$ cat src/rtl/mult_batch_scheduler_if.sv
// Requester-side and multiplier-side signals of the batch scheduler.
// The scheduler uses the slave modport. The environment uses the master modport.
interface mult_batch_scheduler_if #(
  parameter int WIDTH = 32
);
  logic [1:0]       req_valid;
  logic [31:0]      req_op0;
  logic [31:0]      req_op1;
  logic [1:0]       req_ready;
  logic [1:0]       res_valid;
  logic [WIDTH-1:0] res_data;
  logic [1:0]       batch_done;
  logic [1:0]       batch_err;
  logic             busy;
  logic             EN_mult;
  logic [15:0]      mult_input0;
  logic [15:0]      mult_input1;
  logic             RDY_mult;
  logic             EN_blockRead;
  logic             VALID_memVal;
  logic [WIDTH-1:0] memVal_data;

  modport slave (
    input  req_valid, req_op0, req_op1, RDY_mult, VALID_memVal, memVal_data,
    output req_ready, res_valid, res_data, batch_done, batch_err, busy,
           EN_mult, mult_input0, mult_input1, EN_blockRead
  );

  modport master (
    output req_valid, req_op0, req_op1, RDY_mult, VALID_memVal, memVal_data,
    input  req_ready, res_valid, res_data, batch_done, batch_err, busy,
           EN_mult, mult_input0, mult_input1, EN_blockRead
  );
endinterface

$ cat src/rtl/mult_batch_scheduler.sv
// Two-channel batch scheduler in front of a shared multiplier/product memory.
// It feeds one DEPTH-pair batch, waits for the memory to fill, then drains the products to the owning channel.

// Per-channel gating: handshakes, operand slice and the registered done/err pulses.
module mult_batch_scheduler_lane (
  input  logic        clk,
  input  logic        rst,
  input  logic        own,
  input  logic        feed,
  input  logic        drain,
  input  logic        xfer,
  input  logic        mem_valid,
  input  logic        done_set,
  input  logic        err_set,
  input  logic [15:0] op0,
  input  logic [15:0] op1,
  output logic        req_ready,
  output logic        res_valid,
  output logic        batch_done,
  output logic        batch_err,
  output logic [15:0] in0,
  output logic [15:0] in1
);
  logic act_feed;

  assign act_feed  = own & feed;
  assign req_ready = act_feed & xfer;
  assign res_valid = own & drain & mem_valid;
  assign in0       = act_feed ? op0 : '0;
  assign in1       = act_feed ? op1 : '0;

  always_ff @(posedge clk) begin
    if (rst) begin
      batch_done <= 1'b0;
      batch_err  <= 1'b0;
    end else begin
      batch_done <= own & done_set;
      batch_err  <= own & err_set;
    end
  end
endmodule

module mult_batch_scheduler #(
  parameter int LOGDEPTH = 6,
  parameter int WIDTH    = 32,
  parameter int TIMEOUT  = 255
) (
  input logic                   clk,
  input logic                   rst,
  mult_batch_scheduler_if.slave bus
);
  localparam int                NUM_CH = 2;
  localparam int                DEPTH  = 2 ** LOGDEPTH;
  localparam logic [LOGDEPTH:0] LAST   = (LOGDEPTH+1)'(DEPTH - 1);
  localparam logic [LOGDEPTH:0] ONE    = (LOGDEPTH+1)'(1);
  localparam logic [7:0]        WD_MAX = 8'(TIMEOUT);

  typedef enum logic [2:0] {IDLE, FEED, WAIT_FULL, READ_REQ, DRAIN} state_t;

  state_t            state, state_nx;
  logic              owner, owner_nx;
  logic              last_grant, last_grant_nx;
  logic [LOGDEPTH:0] fed_cnt, fed_nx;
  logic [LOGDEPTH:0] beat_cnt, beat_nx;
  logic [7:0]        wd_cnt, wd_nx;
  logic              xfer, done_set, err_set, blk_rd, grant;
  logic              in_feed, in_drain;
  logic [WIDTH-1:0]  res_mux;

  logic [NUM_CH-1:0]       own, lane_rdy, lane_rv, lane_done, lane_err;
  logic [NUM_CH-1:0][15:0] op0_v, op1_v, lane_in0, lane_in1;
  logic [15:0]             in0_or, in1_or;

  always_ff @(posedge clk) begin
    if (rst) begin
      state      <= IDLE;
      owner      <= 1'b0;
      last_grant <= 1'b1;
      fed_cnt    <= '0;
      beat_cnt   <= '0;
      wd_cnt     <= '0;
    end else begin
      state      <= state_nx;
      owner      <= owner_nx;
      last_grant <= last_grant_nx;
      fed_cnt    <= fed_nx;
      beat_cnt   <= beat_nx;
      wd_cnt     <= wd_nx;
    end
  end

  always_comb begin
    state_nx      = state;
    owner_nx      = owner;
    last_grant_nx = last_grant;
    fed_nx        = fed_cnt;
    beat_nx       = beat_cnt;
    wd_nx         = wd_cnt;
    xfer          = 1'b0;
    done_set      = 1'b0;
    err_set       = 1'b0;
    blk_rd        = 1'b0;
    grant         = 1'b0;
    case (state)
      IDLE: begin
        if (|bus.req_valid) begin
          // On a tie the channel that did not win last time gets the grant.
          grant         = (&bus.req_valid) ? ~last_grant : bus.req_valid[1];
          owner_nx      = grant;
          last_grant_nx = grant;
          fed_nx        = '0;
          state_nx      = FEED;
        end
      end
      FEED: begin
        xfer = bus.req_valid[owner] & bus.RDY_mult;
        if (xfer) begin
          fed_nx = fed_cnt + ONE;
          if (fed_cnt == LAST) begin
            state_nx = WAIT_FULL;
            wd_nx    = '0;
          end
        end
      end
      WAIT_FULL: begin
        wd_nx = wd_cnt + 8'd1;
        // RDY_mult dropping means the memory is full, and that wins over the watchdog.
        if (!bus.RDY_mult) begin
          state_nx = READ_REQ;
        end else if (wd_cnt == WD_MAX) begin
          err_set  = 1'b1;
          state_nx = IDLE;
        end
      end
      READ_REQ: begin
        blk_rd   = 1'b1;
        beat_nx  = '0;
        state_nx = DRAIN;
      end
      DRAIN: begin
        if (bus.VALID_memVal) begin
          beat_nx = beat_cnt + ONE;
          if (beat_cnt == LAST) begin
            done_set = 1'b1;
            state_nx = IDLE;
          end
        end else if (beat_cnt != '0) begin
          done_set = 1'b1;
          state_nx = IDLE;
        end
      end
      default: state_nx = IDLE;
    endcase
  end

  assign in_feed  = (state == FEED);
  assign in_drain = (state == DRAIN);
  assign op0_v    = bus.req_op0;
  assign op1_v    = bus.req_op1;

  for (genvar c = 0; c < NUM_CH; c++) begin : g_lane
    assign own[c] = (owner == 1'(c));
    mult_batch_scheduler_lane u_lane (
      .clk       (clk),
      .rst       (rst),
      .own       (own[c]),
      .feed      (in_feed),
      .drain     (in_drain),
      .xfer      (xfer),
      .mem_valid (bus.VALID_memVal),
      .done_set  (done_set),
      .err_set   (err_set),
      .op0       (op0_v[c]),
      .op1       (op1_v[c]),
      .req_ready (lane_rdy[c]),
      .res_valid (lane_rv[c]),
      .batch_done(lane_done[c]),
      .batch_err (lane_err[c]),
      .in0       (lane_in0[c]),
      .in1       (lane_in1[c])
    );
  end

  always_comb begin
    in0_or = '0;
    in1_or = '0;
    for (int c = 0; c < NUM_CH; c++) begin
      in0_or = in0_or | lane_in0[c];
      in1_or = in1_or | lane_in1[c];
    end
  end

  assign res_mux          = in_drain ? bus.memVal_data : '0;
  assign bus.res_data     = res_mux;
  assign bus.req_ready    = lane_rdy;
  assign bus.res_valid    = lane_rv;
  assign bus.batch_done   = lane_done;
  assign bus.batch_err    = lane_err;
  assign bus.busy         = (state != IDLE);
  assign bus.EN_mult      = xfer;
  assign bus.EN_blockRead = blk_rd;
  assign bus.mult_input0  = in0_or;
  assign bus.mult_input1  = in1_or;
endmodule

$ cat src/flat_wrapper.sv
// flat-port wrapper written by rule: the top's interface ports become plain ports
module mult_batch_scheduler_flat 
#(
  parameter int LOGDEPTH = 6,
  parameter int WIDTH    = 32,
  parameter int TIMEOUT  = 255
)
  (clk, rst, bus_req_valid, bus_req_op0, bus_req_op1, bus_RDY_mult, bus_VALID_memVal, bus_memVal_data, bus_req_ready, bus_res_valid, bus_res_data, bus_batch_done, bus_batch_err, bus_busy, bus_EN_mult, bus_mult_input0, bus_mult_input1, bus_EN_blockRead);
  mult_batch_scheduler_if #(.WIDTH(WIDTH)) bus_i ();
  input logic clk;
  input logic rst;
  input wire logic [$bits(bus_i.req_valid)-1:0] bus_req_valid;
  input wire logic [$bits(bus_i.req_op0)-1:0] bus_req_op0;
  input wire logic [$bits(bus_i.req_op1)-1:0] bus_req_op1;
  input wire logic [$bits(bus_i.RDY_mult)-1:0] bus_RDY_mult;
  input wire logic [$bits(bus_i.VALID_memVal)-1:0] bus_VALID_memVal;
  input wire logic [$bits(bus_i.memVal_data)-1:0] bus_memVal_data;
  output wire logic [$bits(bus_i.req_ready)-1:0] bus_req_ready;
  output wire logic [$bits(bus_i.res_valid)-1:0] bus_res_valid;
  output wire logic [$bits(bus_i.res_data)-1:0] bus_res_data;
  output wire logic [$bits(bus_i.batch_done)-1:0] bus_batch_done;
  output wire logic [$bits(bus_i.batch_err)-1:0] bus_batch_err;
  output wire logic [$bits(bus_i.busy)-1:0] bus_busy;
  output wire logic [$bits(bus_i.EN_mult)-1:0] bus_EN_mult;
  output wire logic [$bits(bus_i.mult_input0)-1:0] bus_mult_input0;
  output wire logic [$bits(bus_i.mult_input1)-1:0] bus_mult_input1;
  output wire logic [$bits(bus_i.EN_blockRead)-1:0] bus_EN_blockRead;
  assign bus_i.req_valid = bus_req_valid;
  assign bus_i.req_op0 = bus_req_op0;
  assign bus_i.req_op1 = bus_req_op1;
  assign bus_i.RDY_mult = bus_RDY_mult;
  assign bus_i.VALID_memVal = bus_VALID_memVal;
  assign bus_i.memVal_data = bus_memVal_data;
  assign bus_req_ready = bus_i.req_ready;
  assign bus_res_valid = bus_i.res_valid;
  assign bus_res_data = bus_i.res_data;
  assign bus_batch_done = bus_i.batch_done;
  assign bus_batch_err = bus_i.batch_err;
  assign bus_busy = bus_i.busy;
  assign bus_EN_mult = bus_i.EN_mult;
  assign bus_mult_input0 = bus_i.mult_input0;
  assign bus_mult_input1 = bus_i.mult_input1;
  assign bus_EN_blockRead = bus_i.EN_blockRead;
  mult_batch_scheduler #(.LOGDEPTH(LOGDEPTH), .WIDTH(WIDTH), .TIMEOUT(TIMEOUT)) u_core (.clk(clk), .rst(rst), .bus(bus_i));
endmodule
$ cat config.mk
export PLATFORM = asap7
export DESIGN_NAME = mult_batch_scheduler_flat
export DESIGN_NICKNAME = d
export VERILOG_FILES = /design/src/rtl/mult_batch_scheduler_if.sv /design/src/rtl/mult_batch_scheduler.sv /design/src/flat_wrapper.sv
export SDC_FILE = /design/constraint.sdc
export NUM_CORES = 1
export LEC_CHECK = 0
export ABC_CLOCK_PERIOD_IN_PS = 410
export BUFFER_PORTS_ARGS = -buffer_cell BUFx2_ASAP7_75t_R
export CORE_MARGIN = 1
export CORE_UTILIZATION = 35
export CORNER = WC
export DETAILED_ROUTE_END_ITERATION = 10
export GPL_TIMING_DRIVEN = 0
export HOLD_SLACK_MARGIN = 10.0
export PLACE_DENSITY = 0.66
export SLEW_MARGIN = 10
export SYNTH_ARGS = -nofsm -noshare
export SYNTH_HDL_FRONTEND = slang
export SYNTH_HIERARCHICAL = 1
export SYNTH_MINIMUM_KEEP_SIZE = 0
export SYNTH_SLANG_ARGS = --single-unit
$ cat constraint.sdc
# times in ps, capacitances in fF
create_clock -name clk -period 410 [get_ports clk]
set_input_delay 61.5 -clock clk [delete_from_list [all_inputs] [get_ports clk]]
set_output_delay 61.5 -clock clk [all_outputs]
set_load 5 [all_outputs]
## After elaboration in Yosys (flattened, before gate mapping)

Cells that the tools add are included.

- Muxes and demuxes: 34
- Reductions and logical operators: 13
- Bitwise gates (word level): 17
- Eq/ne operators: 14
- $lt $le $gt $ge: 1
- Add/subtract/negate cells: 3

Operator list:

| operator | number |
|---|---|
| two-way mux 16 bit | 4 |
| two-way mux 32 bit | 1 |
| bitwise OR 16 bit | 2 |
| case mux 7 bit (2 select lines) | 2 |
| two-way mux 3 bit | 8 |
| two-way mux 7 bit | 3 |
| two-way mux 8 bit | 2 |
| case mux 8 bit (2 select lines) | 1 |
| case mux 3 bit (5 select lines) | 1 |
| adder 7 x 1 -> 7 bit (second input constant) | 2 |
| equality test 7 x 6 -> 1 bit (second input constant) | 2 |
| AND 1 bit | 13 |
| two-way mux 1 bit | 12 |
| inequality test 3 x 2 -> 1 bit (second input constant) | 3 |
| adder 8 x 1 -> 8 bit (second input constant) | 1 |
| equality test 8 bit (second input constant) | 1 |
| nonzero test 7 bit | 1 |
| equality test 3 x 2 -> 1 bit (second input constant) | 2 |
| inequality test 2 x 1 -> 1 bit (second input constant) | 3 |
| AND reduction 2 bit | 3 |
| AND reduction 3 bit | 2 |
| AND reduction 6 bit | 1 |
| nonzero test 2 bit | 3 |
| equality test 3 x 1 -> 1 bit (second input constant) | 1 |
| 7 further kinds | 8 |

- Word-level logic and storage cells: 92
- Input port bits: 102
- Bits in registers: 31

## Longest topological paths before layout

Gate-level depths: netlist of run 1.

- Word-level depth: 5
- Gate-level depth with buffers: 7
- Depth with buffers taken out: 6

## Hierarchy

Netlist of run 1, hierarchy kept.

By module, submodules not included:

| module | cells an instance | times used | area each (µm²) |
|---|---|---|---|
| mult_batch_scheduler | 263 | 1 | 29.175 |
| mult_batch_scheduler_lane | 48 | 2 | 8.763 |

## Worst setup path after synthesis of run 1

OpenSTA, ideal clock, no wires.

- Kind: register to output
- From: reg u_core.state[1]
- To: out bus_mult_input0[0]
- Path buffers: 1
- Stages on the path, launching flop included: 7
- Slack: -53.0 ps
- Data required time: 348.5 ps
- Arrival: 401.5 ps
- Cell sequence: DFFHQNx1 INVx1 OR3x1 INVx1 BUFx5 AND3x4 OR2x2

RTL lines:

| element | RTL line | RTL |
|---|---|---|
| from (decl) | mult_batch_scheduler.sv:60 | `state_t state, state_nx;` |
| from (signal assigned) | mult_batch_scheduler.sv:83 | `state <= state_nx;` |
| to (decl) | flat_wrapper.sv:25 | `output wire logic [$bits(bus_i.mult_input0)-1:0] bus_mult_input0;` |

## Worst setup path after layout of run 1

- From: reg u_core.state[1]
- To: out bus_req_ready[1]

- Longest elaborated chain between the ends: 3
- Elaborated cells between the ends (all ways): 4

RTL lines:

| element | RTL line | RTL |
|---|---|---|
| equality test 3 x 1 -> 1 bit * | mult_batch_scheduler.sv:104, mult_batch_scheduler.sv:156 |  |
| AND 1 bit / two-way mux 1 bit (equally long branches) | mult_batch_scheduler.sv:26, mult_batch_scheduler.sv:104 |  |
| AND 1 bit * | mult_batch_scheduler.sv:27 | `assign req_ready = act_feed & xfer;` |
| to (decl) | flat_wrapper.sv:18 | `output wire logic [$bits(bus_i.req_ready)-1:0] bus_req_ready;` |

Every way passes the cells marked *; elsewhere a longest branch is shown, timed or not.

==> impl_metrics.json, run 1 <==
{
  "outcome": "finished with violations",
  "violations": "setup timing",
  "num_vias": 4281,
  "synth_warnings": 35,
  "avgSynthCellArea_um2": 0.130,
  "grt_pass1_vias": 4119,
  "grt_pass1_wl_um": 2010,
  "critPathLaunchType": "flip-flop",
  "fin_ws_ps": -89.5,
  "yosysTopAreaCell": "AND3x4",
  "grt_max_degree": 11,
  "relSlewSlack_pct": 63.5,
  "ys_seq_area_share_pct": 19.4,
  "cp_data_required_time_ps": 349,
  "drt_iter0_markers": 116,
  "postSynthCellCount": 359,
  "grt_overflow": 0,
  "place_hpwl_um": 982,
  "core_um2": 130,
  "track_usage_pct": 8.36,
  "clock.fmax_mhz": 2000,
  "ys_seq_elements": 31,
  "drc": 0,
  "yosysMostFrequentCell": "AND3x4",
  "p_int_mw": 0.472,
  "skew_ps": 5.30,
  "hold_ws_ps": 37.3,
  "numCtsBuffers": 5,
  "worst-setup-path-type": "flip-flop to output pin",
  "h-tree-depth": 2,
  "cts.sinks": 31,
  "cap_violations": 0,
  "fin_crit_ps": 499,
  "cts_hold_buf": 0,
  "combPwrFrac_pct": 82.1,
  "wirelength_um": 1320,
  "worst_pin_slew_ps": 117,
  "p_leak_nw": 1360,
  "yosysUniqueCellTypes": 30,
  "netlist_top_cells_area": "AND3x4 26%, DFFHQNx1 19%, AND3x1 10%, OR2x2 6.7%, BUFx12f 4.5%",
  "ys.flop_type": "DFFHQNx1",
  "io_buffers": 176,
  "power.density_mw_per_mm2": 10700,
  "n_antenna_cell": 0,
  "crit_fanout": 4,
  "clk_latency_ps": 80,
  "gp_congestion": 0.603,
  "swShare_pct": 39.9,
  "post_route_cells_drive_above_1_share_pct": 70.0,
  "final_hold_viol_count": 0,
  "syn_nets": 461,
  "synthesis.area_um2": 46.7,
  "drtAntennaViolNets": 0,
  "placementRows": 42,
  "routedWlPerCell_um": 1.96,
  "hold_path.class": "primary input to flip-flop",
  "clock_path_buffers": 2,
  "cts_tree": "done",
  "path_clk_slew_ps": 30,
  "die-area_um2": 184,
  "setup.worst_path.end_class": "output pin",
  "setup_viol": 82,
  "post_dp_cell_area_um2": 62.1,
  "ir_worst_vdd_uv": 2880,
  "pwr-share-clk_pct": 7.0,
  "p_total_mw": 0.787,
  "stdcell_count": 671,
  "maxSlewViolCount": 0,
  "area_growth_pct": 56.9,
  "period_share_pct": 122,
  "tns_ps": -3774,
  "power_switching_mw": 0.314,
  "cts_root_buffer": "BUFx4",
  "postLayoutCellArea_um2": 73.2,
  "final_core_util_pct": 56.2,
  "cp.arrival_ps": 438,
  "yosys-top-cells-count": "60 x AND3x4, 55 x AND3x1, 36 x OR2x2",
  "synthArstFlopShare_pct": 0,
  "die_h_um": 13.6,
  "sequentialPowerShare_pct": 11.0,
  "placedCellCount": 619,
  "die_x_um": 13.6,
  "via_per_inst": 6.38,
  "synth_top_area_share_pct": 26.2,
  "rsz0062_at_grt": "yes",
  "start_util_pct": 35.8,
  "nets": 688,
  "firstDrtPassIters": 4,
  "post-place-ws_ps": -67.0,
  "ios": 177
}
[final cells by class]
type / instances / area [um^2]
buffer: 26 / 5.07
clock inverter: 1 / 0.0729
clock buffer: 7 / 0.831
multi-input combinational: 268 / 32.8
timing repair inverter: 2 / 0.233
timing repair buffer: 220 / 21.1
sequential: 31 / 9.04
inverter: 32 / 1.65
fill: 615 / 57.2
tap: 84 / 2.45
[sequential cells by signal, summed over array words and instances (netlist names)]
signal / count
u_core/beat_cnt: 7
u_core/last_grant: 1
u_core/owner: 1
u_core/wd_cnt: 8
u_core/g_lane.u_lane/batch_done: 2
u_core/g_lane.u_lane/batch_err: 2
u_core/fed_cnt: 7
u_core/state: 3
[power groups by stage]
stage                     combinational [mW]  clock [mW]  sequential, mW
after floorplan                        0.353           0          0.0902
after global placement                 0.431           0          0.0910
after detailed placement               0.435           0          0.0911
after CTS                              0.599      0.0553          0.0853
after global routing                   0.665      0.0580          0.0866
final                                  0.646      0.0549          0.0863
[path summary, 6_finish.rpt]
check,start,endpoint,slack (ps),cells after the start
setup / recovery,u_core/state[1],bus_req_ready[1],-89,7
hold / removal,rst,u_core/g_lane[0].u_lane/batch_err,37,3
setup reg to reg,u_core/state[1],u_core/wd_cnt[5],-58,10
hold reg to reg,u_core/fed_cnt[3],u_core/fed_cnt[3],78,1
[placed cells by master (no fill, tap or decap), types with 18 or more instances in the layout]
master / instances
BUFx12f: 18
BUFx6f: 57
OR2x2: 36
BUFx2: 127
DFFHQNx1: 31
OA21x2: 20
AND3x4: 62
AND3x1: 52
BUFx3: 43
INVx1: 26
[worst max-delay path: stages, from the launching register on]
cell      delay [ps]
DFFHQNx1          88
INVx1             22
OR3x2             64
BUFx2             37
OR3x2             65
INVx5             18
AND3x4            37
BUFx6f            28
[routing by layer]
| layer | track usage (%) | up-vias | routed length, um |
|---|---|---|---|
| M7 | 0 | - | 0 |
| M6 | 0 | 0 | 0 |
| M5 | 3.46 | 0 | 80 |
| M4 | 3.02 | 77 | 151 |
| M3 | 16.5 | 308 | 596 |
| M2 | 17.9 | 2190 | 488 |
| M1 | - | 1706 | - |
[cell families after synthesis]
logic type                Yosys count  synth area share [%]
and+or+nand+nor                   210                  54.9
buffers and inverters              61                  11.4
AOI/OAI and AO/OA                  55                  13.6
DFF                                31                  19.4
xor gates and xnor gates            2                 0.687
[what timing repair did]
action | in CTS | in global routing
setup buffers | 28 | 7
setup endpoints to repair | 76 | 85
gates resized for setup | 219 | 34
cloned | 11 | 1
pin swaps | 40 | 31
(Power assumes the default switching activity.)
==> inputs of run 2 (changes only) <==
- ABC_CLOCK_PERIOD_IN_PS: 410 -> 430
- clock period: 410 -> 430 ps (I/O delays scaled with it)
==> run 2 against run 1 <==
Net effect: the run still ends with setup timing unresolved; register-to-register slack better by 55 ps; final cell count is 2.1% lower; design area is 2.1% lower; count of clock-buffer cells in the layout stayed put; critical endpoint is now bus_mult_input0[9]; highest routed layer unchanged.
==> impl_metrics.json, run 2 (synthesis results as in run 1) <==
{
  "outcome": "finished with violations",
  "violations": "setup timing",
  "clk_latency_ps": 78,
  "n_antenna_cell": 0,
  "m3_length_um": 568,
  "crit_fanout": 5,
  "rr_worst_depth": 7,
  "slowest_stage": "DFFHQNx1",
  "top_register": "u_core/wd_cnt",
  "period_share_pct": 117,
  "cpPeakStageDelay_ps": 87,
  "area_growth_pct": 53.6,
  "cap_violations": 0,
  "hold_path.class": "primary input to flip-flop",
  "die-area_um2": 184,
  "rsz0062_at_grt": "yes",
  "tns_ps": -2710,
  "drc": 0,
  "post-place-ws_ps": -62.8,
  "cts_tree": "done",
  "power.density_mw_per_mm2": 10100,
  "io_buffers": 176,
  "routedWlPerCell_um": 1.94,
  "setup.worst_path.end_class": "output pin",
  "place_hpwl_um": 983,
  "ios": 177,
  "die_h_um": 13.6,
  "path_cells": "INVx1, OR3x2, INVx5, BUFx12f, BUFx12f, AND3x4, OR2x2, BUFx6f",
  "grt_max_degree": 11,
  "cp.arrival_ps": 440,
  "grt_pass1_vias": 4031,
  "num_vias": 4169,
  "post_route_cells_drive_above_1_share_pct": 68.8,
  "setup_viol": 72,
  "final_hold_viol_count": 0,
  "cts_hold_buf": 0,
  "placementRows": 42,
  "relSlewSlack_pct": 59.9,
  "track_usage_pct": 8.27,
  "cts.sinks": 31,
  "cp_data_required_time_ps": 366,
  "h-tree-depth": 2,
  "timing.critical_path.buf_inv": 5,
  "clock.fmax_mhz": 1980,
  "largest_reg_flops": 8,
  "cts_root_buffer": "BUFx4",
  "largestRegisters": "u_core/wd_cnt x8, u_core/beat_cnt x7, u_core/fed_cnt x7",
  "hold_ws_ps": 41.7,
  "clock_path_buffers": 2,
  "skew_ps": 4.87,
  "final_cell_mix": "128 x BUFx2, 61 x AND3x4, 53 x AND3x1",
  "holdPathStages": 3,
  "drt-m2-wl_um": 479,
  "worst-setup-path-type": "flip-flop to output pin",
  "drtAntennaViolNets": 0,
  "maxSlewViolCount": 0,
  "worst_pin_slew_ps": 128,
  "layout_commonest_cell": "BUFx2",
  "grt_overflow": 0,
  "cpMostUsedCell": "BUFx12f",
  "path_delay_family": "buffers and inverters",
  "start_util_pct": 35.8,
  "gp_congestion": 0.573,
  "ir_worst_vdd_uv": 3130,
  "die_x_um": 13.6,
  "via_per_inst": 6.35,
  "dr_wl_m4_um": 132,
  "grt_pass1_wl_um": 1960,
  "fin_ws_ps": -74.3,
  "fin_crit_ps": 504,
  "wirelength_um": 1270,
  "numCtsBuffers": 5,
  "critPathLaunchType": "flip-flop",
  "drt_iter0_markers": 59,
  "core_um2": 130,
  "worst-path-stages": 8,
  "nets": 675,
  "firstDrtPassIters": 4,
  "path_clk_slew_ps": 30,
  "p_leak_nw": 1330
}
-- run 2: changes by cell type in the layout (fill, tap and decap cells not counted), moves of 2 or more --
cell | before | now
BUFx12f | 18 | 23
BUFx4f | 2 | 6
INVx6 | 2 | 0
INVx5 | 1 | 3
INVx1 | 26 | 28
BUFx3 | 43 | 38
BUFx6f | 57 | 40
-- run 2: final cells by class --
type	instances	area, um^2
Buffer	27	5.03
Clock buffer	7	0.831
Fill cell	622	58.7
Inverter	32	1.55
Multi-Input combinational cell	267	32.5
Sequential cell	31	9.04
Tap cell	84	2.45
Timing Repair Buffer	208	20.2
Timing Repair inverter	1	0.102
-- run 2: final timing paths --
path	start	to	slack [ps]
setup / recovery	u_core/state[1]	bus_mult_input0[9]	-74
hold / removal	rst	u_core/g_lane[1].u_lane/batch_err	42
setup reg to reg	u_core/state[0]	u_core/beat_cnt[6]	-4
hold reg to reg	u_core/fed_cnt[3]	u_core/fed_cnt[3]	81
-- run 2: through the flow --
step	total power [mW]	std cells	util, %	instance area [um^2]
6_report	0.724	657	55.0	71.7
3_3_place_gp	0.497	619	47.6	62.0
2_1_floorplan	0.421	359	-	46.7
5_1_grt	0.746	657	55.0	71.7
3_5_place_dp	0.500	619	47.6	62.0
4_1_cts	0.724	653	54.7	71.4
-- run 2: layer usage --
| metal | share of wire, % | track usage [%] |
|---|---|---|
| M4 | 10 | 2.63 |
| M2 | 38 | 17.8 |
| M7 | 0 | 0 |
| M5 | 7.3 | 4.06 |
| M6 | 0 | 0 |
| M3 | 45 | 16.0 |
-- run 2: what timing repair did --
action                     4_1_cts  5_1_grt
pin swaps                       88       20
setup buffers                   20        6
gates resized for setup        207        5
setup endpoints to repair       72       83
cloned                           7        0
-- run 2: worst register-to-register path, delay by kind of cell, from the launching register on --
family / cells / stage delay, ps
buffers and inverters: 2 / 81
AND/OR/NAND/NOR: 3 / 172
flip-flops: 1 / 86
AO/OA/AOI/OAI: 2 / 90
-- run 2: report_power, final --
part           switching (mW)  internal (mW)  total, mW
Combinational           0.261          0.329      0.592
Sequential            0.00463         0.0777     0.0824
Clock                  0.0224         0.0273     0.0497
Total                   0.288          0.434      0.724
==> inputs of run 3 (changes only) <==
- PLACE_DENSITY: 0.66 -> 0.68
- SYNTH_HIERARCHICAL: 1 -> unset
- SYNTH_MINIMUM_KEEP_SIZE: 0 -> unset
==> run 3 against run 2 <==
Net effect: the flow still finishes with violations (setup timing); worst hold slack lost 16 ps; critical path depth is the same; flip-flop and latch count unchanged; global-route usage barely moved; power decreased by 27%; via count down 0.67%.
==> impl_metrics.json, run 3 <==
{
  "track_usage_pct": 8.32,
  "drt-m2-wl_um": 393,
  "largestRegisters": "u_core.wd_cnt x8, u_core.beat_cnt x7, u_core.fed_cnt x7",
  "cts.sinks": 31,
  "violations": "setup timing",
  "relSlewSlack_pct": 70.6,
  "synth_warnings": 1,
  "p_int_mw": 0.308,
  "yosysUniqueCellTypes": 32,
  "synth-xor-area-share_pct": 0.402,
  "core_um2": 112,
  "yosysMostFrequentCell": "AND2x2",
  "place_hpwl_um": 876,
  "crit_fanout": 3,
  "avgSynthCellArea_um2": 0.105,
  "fin_ws_ps": -39.2,
  "cp.arrival_ps": 405,
  "tns_ps": -1478,
  "die_h_um": 12.7,
  "ys_seq_area_share_pct": 22.7,
  "power_switching_mw": 0.221,
  "yosys-top-cells-count": "76 x AND2x2, 52 x AND3x1, 42 x AO21x1",
  "via_per_inst": 6.19,
  "numCtsBuffers": 5,
  "ys_seq_elements": 31,
  "cts_tree": "done",
  "clock.fmax_mhz": 2130,
  "firstDrtPassIters": 4,
  "fin_crit_ps": 469,
  "path_clk_slew_ps": 30,
  "skew_ps": 4.86,
  "setup.worst_path.end_class": "output pin",
  "pwr-share-clk_pct": 9.8,
  "wirelength_um": 1130,
  "dr_wl_m4_um": 98,
  "worst-setup-path-type": "flip-flop to output pin",
  "outcome": "finished with violations",
  "netlist_top_cells_area": "DFFHQNx1 23%, AND2x2 17%, AND3x1 11%, AO21x1 9.2%, BUFx2 6.4%",
  "clock_path_buffers": 2,
  "worst_pin_slew_ps": 94.0,
  "swShare_pct": 41.7,
  "sequentialPowerShare_pct": 14.9,
  "r2r-end": "u_core.state[0]",
  "gp_congestion": 0.534,
  "m3_length_um": 516,
  "ys.flop_type": "DFFHQNx1",
  "synth_comb_area_leader": "simple AND/OR/NAND/NOR gates",
  "layout_commonest_cell": "BUFx2",
  "h-tree-depth": 2,
  "area_growth_pct": 57.9,
  "io_buffers": 175,
  "cap_violations": 0,
  "period_share_pct": 109,
  "rsz0062_at_grt": "yes",
  "hold_end": "u_core.g_lane[0].u_lane.batch_err",
  "setup_viol": 64,
  "drt_iter0_markers": 121,
  "synth_top_area_share_pct": 22.7,
  "yosysTopAreaCell": "DFFHQNx1",
  "num_vias": 4141,
  "cts_root_buffer": "BUFx4",
  "top_register": "u_core.wd_cnt",
  "cp_data_required_time_ps": 366,
  "post_route_cells_drive_above_1_share_pct": 62.8,
  "power.density_mw_per_mm2": 8430,
  "synthSimpleGateAreaFrac_pct": 43.0,
  "n_antenna_cell": 0,
  "p_total_mw": 0.531,
  "largest_reg_flops": 8,
  "routedWlPerCell_um": 1.70,
  "synth-compound-area-share_pct": 22.2,
  "post-place-ws_ps": -63.8,
  "ios": 177,
  "hold_ws_ps": 25.7,
  "die_x_um": 12.7,
  "hold_path.class": "primary input to flip-flop",
  "final_core_util_pct": 56.2,
  "synthArstFlopShare_pct": 0,
  "synthesis.area_um2": 39.9,
  "drc": 0,
  "rr_worst_depth": 8,
  "nets": 692,
  "ir_worst_vdd_uv": 4070,
  "drtAntennaViolNets": 0,
  "grt_pass1_wl_um": 1790,
  "r2r_start": "u_core.state[2]",
  "placementRows": 39,
  "grt_pass1_vias": 4009,
  "grt_max_degree": 11,
  "postSynthCellCount": 378,
  "start_util_pct": 35.6,
  "syn_nets": 480,
  "cts_hold_buf": 0,
  "hp-start": "bus_RDY_mult",
  "clk_latency_ps": 79,
  "critPathLaunchType": "flip-flop",
  "final_cell_mix": "147 x BUFx2, 74 x AND2x2, 49 x AND3x1",
  "combPwrFrac_pct": 75.2,
  "holdPathStages": 2,
  "maxSlewViolCount": 0,
  "die-area_um2": 161,
  "synthAdderAreaFrac_pct": 0,
  "p_leak_nw": 1090,
  "grt_overflow": 0,
  "reg2reg_slack_ps": -15,
  "final_hold_viol_count": 0
}
==> run 3: cell count changes in the layout (fill, tap and decap cells not counted), sizes merged, moves of 4 or more <==
cell   delta
OA21      -6
AO32      +5
BUF      +12
OR3       +4
OR2      -29
OA211     -6
AO21     +35
INV       -4
AND2     +66
AND3     -63
==> run 3: final cells by class <==
| cell class | instances | area [um^2] |
|---|---|---|
| Buffer | 39 | 4.49 |
| Clock buffer | 7 | 0.831 |
| Clock inverter | 1 | 0.0729 |
| Fill cell | 585 | 49.0 |
| Inverter | 28 | 1.37 |
| Multi-Input combinational cell | 277 | 26.5 |
| Sequential cell | 31 | 9.04 |
| Tap cell | 78 | 2.27 |
| Timing Repair Buffer | 208 | 18.4 |
==> run 3: metrics by stage <==
| stage | area [um^2] | instances |
|---|---|---|
| after floorplan | 40.0 | 378 |
| after global placement | 55.0 | 631 |
| after detailed placement | 55.0 | 631 |
| after CTS | 62.1 | 662 |
| after global routing | 63.0 | 669 |
| final | 63.0 | 669 |
==> run 3: worst max path at each step <==
| stage | from | to | cells after the start |
|---|---|---|---|
| finish | u_core.state[2] | bus_req_ready[1] | 8 |
| global route | u_core.state[2] | bus_req_ready[1] | 8 |
| CTS | u_core.state[2] | bus_req_ready[1] | 8 |
| detailed placement | u_core.state[2] | bus_req_ready[1] | 9 |
| global placement | u_core.state[2] | bus_req_ready[1] | 9 |
| floorplan | u_core.wd_cnt[0] | u_core.state[0] | 6 |
==> run 3: cells by family (layout without fill, tap and decap cells) <==
kind of cell	count (synthesis)	in the layout
simple gates	191	191
compound gates	85	85
xor+xnor	1	1
flops	31	31
buf+inv	70	283
==> run 3: power groups by stage <==
stage	logic, mW	registers [mW]	clock network [mW]
floorplan	0.251	0.0819	0
global placement	0.316	0.0821	0
detailed placement	0.318	0.0822	0
CTS	0.392	0.0792	0.0526
global route	0.414	0.0794	0.0552
finish	0.399	0.0792	0.0522
==> run 3: critical path: stages (launching register included) <==
cell and delay (ps):
DFFHQNx1 82, BUFx6f 31, INVx3 10, BUFx6f 25
OR3x1 47, OR3x1 52, INVx2 21, AND2x4 32
BUFx12f 25
==> run 3: timing repair <==
action,in CTS,in global routing
setup endpoints to repair,72,77
setup buffers,25,8
pin swaps,7,5
gates cloned,0,0
resized for setup,175,14
==> run 3: routing by layer <==
metal | GRT usage (%) | part of all wire, % | vias up
M1 | - | - | 1702
M2 | 17.3 | 35 | 2019
M3 | 15.8 | 46 | 280
M4 | 2.75 | 8.6 | 140
M5 | 5.25 | 11 | 0
M6 | 0 | 0 | 0
M7 | 0 | 0 | -
